### config.mk
export PLATFORM = asap7
export DESIGN_NAME = load_store_unit
export DESIGN_NICKNAME = d
export VERILOG_FILES = /design/src/rtl/load_store_unit.sv
export SDC_FILE = /design/constraint.sdc
export NUM_CORES = 1
export LEC_CHECK = 0
export ABC_CLOCK_PERIOD_IN_PS = 230
export BUFFER_PORTS_ARGS = -buffer_cell BUFx2_ASAP7_75t_R
export CAP_MARGIN = 20
export CORE_MARGIN = 1
export CORE_UTILIZATION = 47
export CORNER = TC
export CTS_CLUSTER_DIAMETER = 25
export DETAILED_ROUTE_END_ITERATION = 10
export PLACE_DENSITY_LB_ADDON = 0.3
export SLEW_MARGIN = 5
export SYNTH_ARGS = -nofsm -noshare
export SYNTH_HDL_FRONTEND = slang
export SYNTH_SLANG_ARGS = --single-unit
### constraint.sdc
# times in ps, capacitances in fF
create_clock -name clk -period 230 [get_ports clk]
set_input_delay 11.5 -clock clk [delete_from_list [all_inputs] [get_ports clk]]
set_output_delay 11.5 -clock clk [all_outputs]
set_load 2 [all_outputs]
### src/rtl/load_store_unit.sv
// Load/store unit: single outstanding bus access with lane steering, load extension and a REQ timeout.
// Define LSU_MISALIGN_TRAP_EN to reject misaligned halfword/word accesses with BusErr instead of issuing them.
module load_store_unit #(
   parameter int unsigned WIDTH   = 32,
   parameter int unsigned TIMEOUT = 16
) (
   input  logic             clk,
   input  logic             rst_n,
   input  logic [WIDTH-1:0] ALUResult,
   input  logic [WIDTH-1:0] WriteData,
   input  logic             MemRead,
   input  logic             MemWrite,
   input  logic [2:0]       funct3,
   output logic             Stall,
   output logic [WIDTH-1:0] ReadData,
   output logic             ReadValid,
   output logic             BusErr,
   output logic             mem_req,
   output logic             mem_we,
   output logic [WIDTH-1:0] mem_addr,
   output logic [WIDTH-1:0] mem_wdata,
   output logic [3:0]       mem_be,
   input  logic             mem_ack,
   input  logic [WIDTH-1:0] mem_rdata
);

   localparam int unsigned CW = $clog2(TIMEOUT + 1);

   typedef enum logic [1:0] {IDLE, REQ, DONE} state_t;
   typedef enum logic [1:0] {SZ_BYTE, SZ_HALF, SZ_WORD} size_t;

   // Store encodings 100/101 are not legal, so they fall through to word like any other unsupported value.
   function automatic size_t decode_size(input logic [2:0] f3, input logic store);
      size_t sz;
      sz = SZ_WORD;
      if (f3 == 3'b000 || (!store && f3 == 3'b100))
         sz = SZ_BYTE;
      else if (f3 == 3'b001 || (!store && f3 == 3'b101))
         sz = SZ_HALF;
      return sz;
   endfunction

   state_t           state_q, state_d;
   logic [WIDTH-1:0] addr_q, addr_d;
   logic [WIDTH-1:0] wdata_q, wdata_d;
   logic [WIDTH-1:0] rdata_q, rdata_d;
   logic [2:0]       funct3_q, funct3_d;
   logic             we_q, we_d;
   logic             err_q, err_d;
   logic [CW-1:0]    cnt_q, cnt_d;

   size_t            acc_size;
   logic [7:0]       byte_lane;
   logic [15:0]      half_lane;
   logic [3:0]       lane_be;
   logic [WIDTH-1:0] lane_wdata;
   logic [WIDTH-1:0] load_data;
   logic             misalign;

`ifdef LSU_MISALIGN_TRAP_EN
   size_t req_size;
   assign req_size = decode_size(funct3, MemWrite);
   assign misalign = (req_size == SZ_HALF && ALUResult[0]) ||
                     (req_size == SZ_WORD && ALUResult[1:0] != 2'b00);
`else
   assign misalign = 1'b0;
`endif

   assign acc_size  = decode_size(funct3_q, we_q);
   assign byte_lane = 8'(mem_rdata >> {addr_q[1:0], 3'b000});
   assign half_lane = 16'(mem_rdata >> {addr_q[1], 4'b0000});

   always_comb begin
      lane_be    = 4'b1111;
      lane_wdata = wdata_q;
      load_data  = mem_rdata;
      case (acc_size)
         SZ_BYTE: begin
            lane_be    = 4'b0001 << addr_q[1:0];
            lane_wdata = {(WIDTH/8){wdata_q[7:0]}};
            load_data  = funct3_q[2] ? {{(WIDTH-8){1'b0}}, byte_lane}
                                     : {{(WIDTH-8){byte_lane[7]}}, byte_lane};
         end
         SZ_HALF: begin
            lane_be    = addr_q[1] ? 4'b1100 : 4'b0011;
            lane_wdata = {(WIDTH/16){wdata_q[15:0]}};
            load_data  = funct3_q[2] ? {{(WIDTH-16){1'b0}}, half_lane}
                                     : {{(WIDTH-16){half_lane[15]}}, half_lane};
         end
         default: begin
            lane_be    = 4'b1111;
            lane_wdata = wdata_q;
            load_data  = mem_rdata;
         end
      endcase
   end

   always_comb begin
      state_d  = state_q;
      addr_d   = addr_q;
      wdata_d  = wdata_q;
      rdata_d  = rdata_q;
      funct3_d = funct3_q;
      we_d     = we_q;
      cnt_d    = cnt_q;
      err_d    = 1'b0;
      Stall    = 1'b0;
      mem_req  = 1'b0;
      case (state_q)
         IDLE: begin
            if (MemRead || MemWrite) begin
               Stall    = 1'b1;
               addr_d   = ALUResult;
               wdata_d  = WriteData;
               funct3_d = funct3;
               we_d     = MemWrite;
               cnt_d    = '0;
               if (misalign) begin
                  state_d = DONE;
                  err_d   = 1'b1;
                  rdata_d = '0;
               end else begin
                  state_d = REQ;
               end
            end
         end
         REQ: begin
            Stall   = 1'b1;
            mem_req = 1'b1;
            if (mem_ack) begin
               state_d = DONE;
               if (!we_q)
                  rdata_d = load_data;
            end else if (cnt_q == CW'(TIMEOUT - 1)) begin
               state_d = DONE;
               err_d   = 1'b1;
               rdata_d = '0;
            end else begin
               cnt_d = cnt_q + 1'b1;
            end
         end
         DONE:    state_d = IDLE;
         default: state_d = IDLE;
      endcase
   end

   always_ff @(posedge clk) begin
      if (!rst_n) begin
         state_q  <= IDLE;
         addr_q   <= '0;
         wdata_q  <= '0;
         rdata_q  <= '0;
         funct3_q <= '0;
         we_q     <= 1'b0;
         err_q    <= 1'b0;
         cnt_q    <= '0;
      end else begin
         state_q  <= state_d;
         addr_q   <= addr_d;
         wdata_q  <= wdata_d;
         rdata_q  <= rdata_d;
         funct3_q <= funct3_d;
         we_q     <= we_d;
         err_q    <= err_d;
         cnt_q    <= cnt_d;
      end
   end

   assign mem_addr  = {addr_q[WIDTH-1:2], 2'b00};
   assign mem_we    = mem_req & we_q;
   assign mem_be    = mem_req ? lane_be : 4'b0000;
   assign mem_wdata = lane_wdata;
   assign ReadData  = rdata_q;
   assign BusErr    = err_q;
   // Error completions reuse DONE but must never present data as valid.
   assign ReadValid = (state_q == DONE) && !we_q && !err_q;

endmodule

==> results of run 1 <==
[sequential cells by signal (all words and copies together), names as in the netlist]
name and cells:
BusErr 1, ReadData 32, addr_q 32, cnt_q 5, funct3_q 3, state_q 2, wdata_q 32, we_q 1
[final cells by class]
cell class | count | area share (%)
clock buffers | 16 | 1.866
inverters | 90 | 3.250
multi-input cells | 337 | 31.73
flip-flops and latches | 108 | 25.34
well taps | 92 | 2.159
tie cells | 2 | 0.07040
repair buffers | 509 | 35.59
[synth_stat cells (4+ instances only)]
library cell	count	area share, %
DFFHQNx1	108	41
OAI21x1	5	0.76
AND2x2	21	2.4
AOI22x1	8	1.5
NAND2x1	96	11
AO32x1	8	1.2
AND3x1	9	1.0
OA21x2	19	2.5
OR3x1	4	0.46
BUFx2	76	7.2
OA211x2	77	12
AOI21x1	13	2.0
AO221x1	23	4.4
INVx1	89	5.1
NOR2x1	6	0.69
AO21x1	30	3.4
[what timing repair did]
| item | 4_1_cts | 5_1_grt |
|---|---|---|
| gates resized for setup | 122 | 72 |
| gates cloned | 14 | 7 |
| hold endpoints to repair | 102 | 14 |
| setup endpoints to repair | 109 | 136 |
| hold buffers | 187 | 15 |
| setup buffers | 26 | 19 |
| pin swaps | 37 | 18 |
[how the worst max path moves through the flow]
stage,from,endpoint,slack (ps),cells past startpoint
2_1_floorplan,we_q$_SDFFE_PN0P_,ReadData[22]$_SDFFE_PN0P_,-24,7
3_3_place_gp,addr_q[1]$_SDFFE_PN0P_,ReadData[18]$_SDFFE_PN0P_,-9,5
3_5_place_dp,addr_q[1]$_SDFFE_PN0P_,ReadData[16]$_SDFFE_PN0P_,-17,5
4_1_cts,we_q$_SDFFE_PN0P_,mem_wdata[23],-60,6
5_1_grt,we_q$_SDFFE_PN0P_,mem_be[1],-71,6
6_report,we_q$_SDFFE_PN0P_,mem_be[1],-63,6
[worst max-delay path, stage by stage (launching register included)]
cell and delay (ps):
DFFHQNx1 62, BUFx3 26, OAI21x1 35, AO21x1 31, AO21x1 20, AND2x2 23, BUFx6f 17
[per-stage QoR]
step	setup slack, ps	utilization (%)	area (µm²)	hold WS, ps
CTS	-59.55	74.57	117.5	-14.99
finish	-62.82	78.84	124.3	3.116
global placement	-8.944	58.73	92.57	41.68
floorplan	-24.26	-	77.36	17.91
global route	-71.14	78.84	124.3	0.1816
detailed placement	-16.94	58.73	92.57	41.79
[per-layer routing]
metal	vias up	wire, µm	share of wire (%)
M1	2924	-	-
M2	4051	785	31
M3	659	1272	51
M4	136	313	13
M5	2	130	5.2
M6	0	1	0.040
M7	-	0	0
[report_power, final]
| group | total, mW | switching [mW] | internal, mW |
|---|---|---|---|
| registers | 0.669 | 0.0473 | 0.622 |
| clock network | 0.380 | 0.188 | 0.192 |
| logic | 0.720 | 0.316 | 0.404 |
| total | 1.77 | 0.551 | 1.22 |
[logic make-up (layout without fill, tap and decap cells)]
kind of cell	after synthesis	count (layout)	share of synthesized area [%]
compound gates	189	190	28.84
buf+inv	171	615	13.13
simple gates	144	146	16.61
flops	108	108	41.15
other cells	1	2	0.05715
xor+xnor	1	1	0.2096
==> metrics.txt, run 1 <==
min-delay worst type=input pin to flop; CTS tree=done; DP HPWL=1408 µm; GRT Util Overall=between 10 and 15%; CTS clk-pin slew, worst paths=about 31 ps; clk buf depth=2; die width=about 15 µm; M4 Use GR=under 10%; I/O pin count=209; GR peak layer=M3; Fill cells=slightly above 600; Post-Syn Area=approximately 77 µm²; global-route track usage on M2=between 20% and 30%; first-pass GRT wire length=between 3000 and 4000 µm; GPL Wtd Cong=a little under 0.6; crit path DAT=~280 ps; Synth cell types=29; status=complete, but fails checks; largest net degree at the start of global routing=86; Multi-input gate area=approximately 40 µm²; final total power=between 1.5 and 2 mW; Inst Count DP=875; M3 Use GR=26.98%; r2r worst-path depth=7; Layout Cells excl Fill=about 1,200; floorplan row count=46; core footprint=between 150 and 200 µm²; WHS Path Cells=5; worst relative slew slack=around 60%; failing checks=setup timing; #FFs+latches synth=roughly 110; YS warnings=1; most common cell after layout, fill and taps aside=BUFx2; DIE HEIGHT=between 10 and 15 µm; Max Freq=3.415 GHz; via count of the first global-routing pass=approximately 7,300; beginning of the worst hold path=mem_ack; Top FF cell, synth=DFFHQNx1; ys async rst share=0%; worst slew pin tran=132.5 ps; Storage cell area=between 30 and 40 µm²; root buffer cell=BUFx4; reg-to-reg slack, setup=-45 ps; area grow syn2layout=62.37%; first-iteration detailed-routing DRC count=between 200 and 250; Layout Nets=roughly 1,200; TritonRoute pass-1 iters=4; Final Hold Vio Count=0; Final ANT Viol Nets=0; final setup violation count=131; share of cells above drive strength 1=between 60 and 70%; Avg Inst Size Synth=approximately 0.12 µm²; max_cap viols=0; IO buf count=206; CTS sink count=~110; PD cells=about 14,000 nW/µm²; worst r2r src=addr_q[1]$_SDFFE_PN0P_; RSZ-0062 raised after global routing=true; Num CTS Buffers=9; WL final=about 2500 µm; worst flop-to-flop path endpoint=ReadData[26]$_SDFFE_PN0P_; P_leak=118.8 nW; Via density=a little under 7; Critical Path Source Type=flop; wire per inst=~2.2 µm; Initial Utilization=between 40% and 50%; register area share after synthesis=~41%; synthesized instance count=614; crit share post-route=127.3%; routed via count=7,772; fin worst setup slack=-62.82 ps; full die area=217.9 µm²; drt drc=0; hold path endpoint=BusErr$_SDFF_PP0_; Clock Latency Late Sink=approximately 70 ps; Setup Total Neg Slack=-3713 ps; min Tclk post-route=a little under 300 ps; H-tree Lvls=3; Clock Skews=roughly 6.4 ps; total gr overflow=0; antenna cell count=0; maximum VDD drop=0.004997 V; CP Max Fanout=6; max-slew violation count=0; critical path endpoint category=output port; Worst EP required=between 200 and 250 ps; most frequent cells in the layout=BUFx2, DFFHQNx1, INVx1; kind of critical path=flop to output port
Note: power is estimated with default switching activity, not from simulation.
==> run 2, diff against run 1 <==
Settings changed: HOLD_SLACK_MARGIN from default to 6.0.
==> run 2 against run 1 <==
The run still ends with setup timing unresolved. Design area up 4.9%. Final cell count is 7.2% higher. Setup slack improved by 1.0 ps. Register-to-register slack better by 4 ps. Utilization rose by 3.9 points. Largest power group unchanged.
==> metrics.txt, run 2 (synthesis gave the netlist of run 1 again) <==
Final ANT Viol Nets=0; wire per inst=roughly 2.3 µm; total gr overflow=0; min Tclk post-route=slightly below 300 ps; root buffer cell=BUFx4; WL final=approximately 2800 µm; max_cap viols=0; first-pass GRT wire length=~3500 µm; Top delay family on crit path=buffers and inverters; worst slew pin tran=roughly 130 ps; Num CTS Buffers=9; crit path DAT=roughly 280 ps; Clock Skews=between 5 and 6 ps; full die area=217.9 µm²; CTS tree=done; IO buf count=approximately 210; TritonRoute pass-1 iters=4; GPL Wtd Cong=between 0.5 and 0.6; Fill cells=545; maximum VDD drop=approximately 0.0053 V; floorplan row count=46; NetSw=0.5700 mW; Final Hold Vio Count=0; most frequent cells in the layout=BUFx2, DFFHQNx1, INVx1; DP HPWL=between 1000 and 1500 µm; Max Freq=around 3.4 GHz; Clock power frac=about a fifth; critical path endpoint category=output port; clk buf depth=2; CP peak stage delay=approximately 62 ps; Initial Utilization=between 40% and 50%; I/O pin count=209; kind of critical path=flop to output port; CTS sink count=roughly 110; CTS clk-pin slew, worst paths=31 ps; Clock Latency Late Sink=just under 70 ps; fin worst setup slack=-61.81 ps; Min Hold Slack=around 8.6 ps; most common cell after layout, fill and taps aside=BUFx2; PD cells=~14,000 nW/µm²; drt drc=0; crit share post-route=126.9%; Layout Nets=around 1,200; max-slew violation count=0; Net Sw Frac=about a third; worst path bufs/invs=3; share of cells above drive strength 1=about 70%; Comb pwr share=41.6%; core footprint=between 150 and 200 µm²; Seq pwr share=a little under two fifths; antenna cell count=0; cells along the critical path=BUFx3, OAI21x1, BUFx3, NAND2x1, OA21x2, BUFx6f; cell mode on critical path=BUFx3; area grow syn2layout=70.36%; via count of the first global-routing pass=approximately 7,300; final total power=1.807 mW; Worst EP required=~220 ps; Setup Total Neg Slack=-3876 ps; H-tree Lvls=3; Int Power=around 1.2 mW; Critical Path Source Type=flop; first-iteration detailed-routing DRC count=between 200 and 250; Slowest cell on crit path=DFFHQNx1; die width=around 15 µm; status=complete, but fails checks; Place WS=-16.94 ps; CP Max Fanout=6; worst relative slew slack=between 50% and 60%; routed via count=approximately 8,400; RSZ-0062 raised after global routing=true; Inst Count DP=approximately 900; GRT Util Overall=between 10% and 20%; final setup violation count=132; failing checks=setup timing; Via density=roughly 6.8; largest net degree at the start of global routing=between 80 and 90; min-delay worst type=input pin to flop; Layout Cells excl Fill=between 1,000 and 1,500; DIE HEIGHT=around 15 µm; P_leak=between 100 and 150 nW
==> run 2: cell types whose count changed in the layout (fill, tap and decap cells not counted), sizes merged <==
cell and change:
BUF +83
==> run 2: repair_timing <==
item                                    CTS  global route
endpoints found under the setup margin  109           136
setup buffers                            26            19
hold buffers                            188            97
endpoints found under the hold margin   102            89
gates resized for setup                 122            74
cloned                                   14             7
pin swaps                                37            19
==> run 2: power groups by stage <==
stage	sequential [mW]	clock, mW	combinational [mW]
4_1_cts	0.663	0.378	0.636
6_report	0.670	0.385	0.752
5_1_grt	0.672	0.397	0.775
3_3_place_gp	0.681	0	0.463
3_5_place_dp	0.681	0	0.468
2_1_floorplan	0.677	0	0.350
==> run 2: layer usage <==
metal,track usage (%),vias to the layer above,wire (µm)
M7,0,-,0
M6,0,0,0
M5,4.669,0,170
M4,4.519,154,362
M3,27.25,784,1462
M2,25.16,4361,809
M1,-,3090,-
==> run 2: layout make-up <==
cell class | count | area, µm² | area share (%)
inverter | 90 | 4.039 | 3.098
tap | 92 | 2.683 | 2.058
timing repair buffer | 592 | 50.27 | 38.56
tie | 2 | 0.08748 | 0.06710
sequential | 108 | 31.49 | 24.16
clock buffer | 16 | 2.318 | 1.778
multi-input combinational | 337 | 39.48 | 30.28
==> run 2: metrics by stage <==
| step | util [%] | area (µm²) |
|---|---|---|
| 3_5_place_dp | 58.73 | 92.57 |
| 2_1_floorplan | - | 77.36 |
| 6_report | 82.72 | 130.4 |
| 5_1_grt | 82.72 | 130.4 |
| 3_3_place_gp | 58.73 | 92.57 |
| 4_1_cts | 74.62 | 117.6 |
==> run 2: tightest hold or removal path, delay by kind of cell <==
kind	cells	cell delay [ps]
AO/OA/AOI/OAI	1	30
buffers and inverters	3	50
==> run 2: path summary, 6_finish.rpt <==
| check | from | endpoint | slack [ps] | cells past startpoint |
|---|---|---|---|---|
| min reg2reg | cnt_q[4]$_SDFFE_PN0P_ | cnt_q[4]$_SDFFE_PN0P_ | 55 | 1 |
| max reg2reg | addr_q[1]$_SDFFE_PN0P_ | ReadData[26]$_SDFFE_PN0P_ | -41 | 7 |
| max | we_q$_SDFFE_PN0P_ | mem_wdata[17] | -62 | 6 |
| min | funct3[1] | funct3_q[1]$_SDFFE_PN0P_ | 9 | 4 |
==> run 3, diff against run 2 <==
Settings changed: ABC_AREA from default to 1, CORE_UTILIZATION 47 to 48.
==> run 3 against run 2 <==
The flow still finishes with violations (setup timing). Sequential power decreased by 4.8%. Utilization is 8.8 points lower. Via count grew 4.4%. Largest cell class is now multi-input combinational cells.
==> metrics.txt, run 3 <==
status=complete, but fails checks; failing checks=setup timing; via count of the first global-routing pass=8,064; PD cells=approximately 13,000 nW/µm²; CTS sink count=about 110; NetSw=0.5723 mW; Clock Latency Late Sink=just under 70 ps; Area after DPL=108.3 µm²; Via density=roughly 6.5; worst slew pin tran=approximately 110 ps; GPL Wtd Cong=0.5797; design area=about 140 µm²; final total power=1.726 mW; TritonRoute pass-1 iters=4; CP Max Fanout=4; critical path endpoint category=output port; P_leak=131.5 nW; drt drc=0; ys async rst share=0%; DIE HEIGHT=approximately 16 µm; Synth top area share=between 30% and 40%; Int Power=roughly 1.2 mW; fin worst setup slack=-75.82 ps; antenna cell count=0; final setup violation count=roughly 130; crit path DAT=294 ps; die width=roughly 16 µm; DP HPWL=approximately 1600 µm; I/O pin count=209; leading area contributor after synthesis=DFFHQNx1; Layout Nets=between 1,000 and 1,500; crit share post-route=133.0%; reg-to-reg slack, setup=-42 ps; floorplan row count=50; Top FF cell, synth=DFFHQNx1; most common cell after layout, fill and taps aside=BUFx2; H-tree Lvls=3; core footprint=approximately 190 µm²; min Tclk post-route=roughly 310 ps; Critical Path Source Type=flop; min-delay worst type=input pin to flop; share of cells above drive strength 1=about three fifths; most frequent cells after synthesis=OA21x2, INVx1, DFFHQNx1; Final ANT Viol Nets=0; maximum VDD drop=around 0.0051 V; Seq pwr share=a little under two fifths; Net Sw Frac=between 30% and 40%; #FFs+latches synth=108; register area share after synthesis=34.63%; Clock Skews=a little over 6 ps; max-slew violation count=0; Inst Count DP=between 1,000 and 1,500; root buffer cell=BUFx4; CTS tree=done; worst relative slew slack=approximately 64%; most common cell in the netlist=OA21x2; total gr overflow=0; Clock power frac=around a fifth; Post-Syn Area=a little over 90 µm²; most frequent cells in the layout=BUFx2, OA21x2, INVx1; RSZ-0062 raised after global routing=true; area grow syn2layout=50.47%; Initial Utilization=roughly half; full die area=248.5 µm²; Avg Inst Size Synth=~0.12 µm²; kind of critical path=flop to output port; Setup Total Neg Slack=-3178 ps; Worst EP required=approximately 220 ps; max_cap viols=0; Num CTS Buffers=9; YS warnings=1; synthesized instance count=785; Place WS=-19.58 ps; routed via count=8,757; top area cells in the synthesized netlist=DFFHQNx1, OA21x2, OAI21x1; GRT Util Overall=approximately an eighth; first-pass GRT wire length=a little under 4000 µm; Synth cell types=25; Comb pwr share=between 40% and 50%; Min Hold Slack=between 9 and 10 ps; wire per inst=1.982 µm; IO buf count=slightly above 200; WL final=~2700 µm; Layout Cells excl Fill=~1,400; final core utilization=73.90%; first-iteration detailed-routing DRC count=145; clk buf depth=2; CTS clk-pin slew, worst paths=between 30 and 40 ps; Fill cells=roughly 850; Max Freq=3.270 GHz; largest net degree at the start of global routing=56; Final Hold Vio Count=0
## run 3: changes by cell type in the layout (fill, tap and decap cells not counted), sizes merged, moves of 21 or more
cell and change:
AOI21 +39, INV +47, BUF -52, NOR2 +21, OA21 +119, OAI21 +71, AND2 +23, NAND2 -49
OA211 -78
## run 3: logic make-up after synthesis
family,synth area share (%)
other,0.04810
DFF,34.63
and+or+nand+nor,12.67
AOI/OAI and AO/OA,38.26
buffers and inverters,14.40
## run 3: final cells by class
type | instances | area, µm² | area share [%]
multi-input cells | 448 | 46.93 | 34.30
repair buffers | 545 | 46.70 | 34.13
flip-flops and latches | 108 | 31.49 | 23.02
inverters | 135 | 6.299 | 4.603
well taps | 100 | 2.916 | 2.131
clock buffers | 11 | 1.560 | 1.140
clock inverters | 4 | 0.8456 | 0.6180
tie cells | 2 | 0.08748 | 0.06393
## run 3: critical path: stages (launching register included)
cell      delay [ps]
DFFHQNx1          68
NOR2x1            26
NOR2x2            21
BUFx3             25
AO32x1            35
AO21x1            25
BUFx2             23
## run 3: timing repair
item | CTS | global route
setup buffers | 12 | 13
setup endpoints to repair | 58 | 133
cloned | 3 | 14
hold buffers | 217 | 31
pin swaps | 50 | 39
resized for setup | 45 | 56
endpoints found under the hold margin | 106 | 31
## run 3: worst paths after layout
| path | from | to | cells past startpoint |
|---|---|---|---|
| setup / recovery | funct3_q[2]$_SDFFE_PN0P_ | mem_wdata[9] | 6 |
| hold / removal | WriteData[14] | wdata_q[14]$_SDFFE_PN0P_ | 5 |
| setup reg to reg | funct3_q[1]$_SDFFE_PN0P_ | ReadData[24]$_SDFFE_PN0P_ | 10 |
| hold reg to reg | cnt_q[4]$_SDFFE_PN0P_ | cnt_q[4]$_SDFFE_PN0P_ | 1 |
## run 3: power groups by stage
stage	combinational, mW	clock (mW)	sequential, mW
finish	0.741	0.347	0.638
global route	0.768	0.365	0.639
CTS	0.652	0.348	0.637
detailed placement	0.553	0	0.661
global placement	0.551	0	0.660
floorplan	0.415	0	0.660
## run 3: layer usage
layer	vias to the layer above	GRT usage (%)	routed length [µm]
M7	-	0	0
M6	0	0	0
M5	0	4.381	126
M4	134	4.838	333
M3	623	24.38	1323
M2	4591	25.30	898
M1	3409	-	-
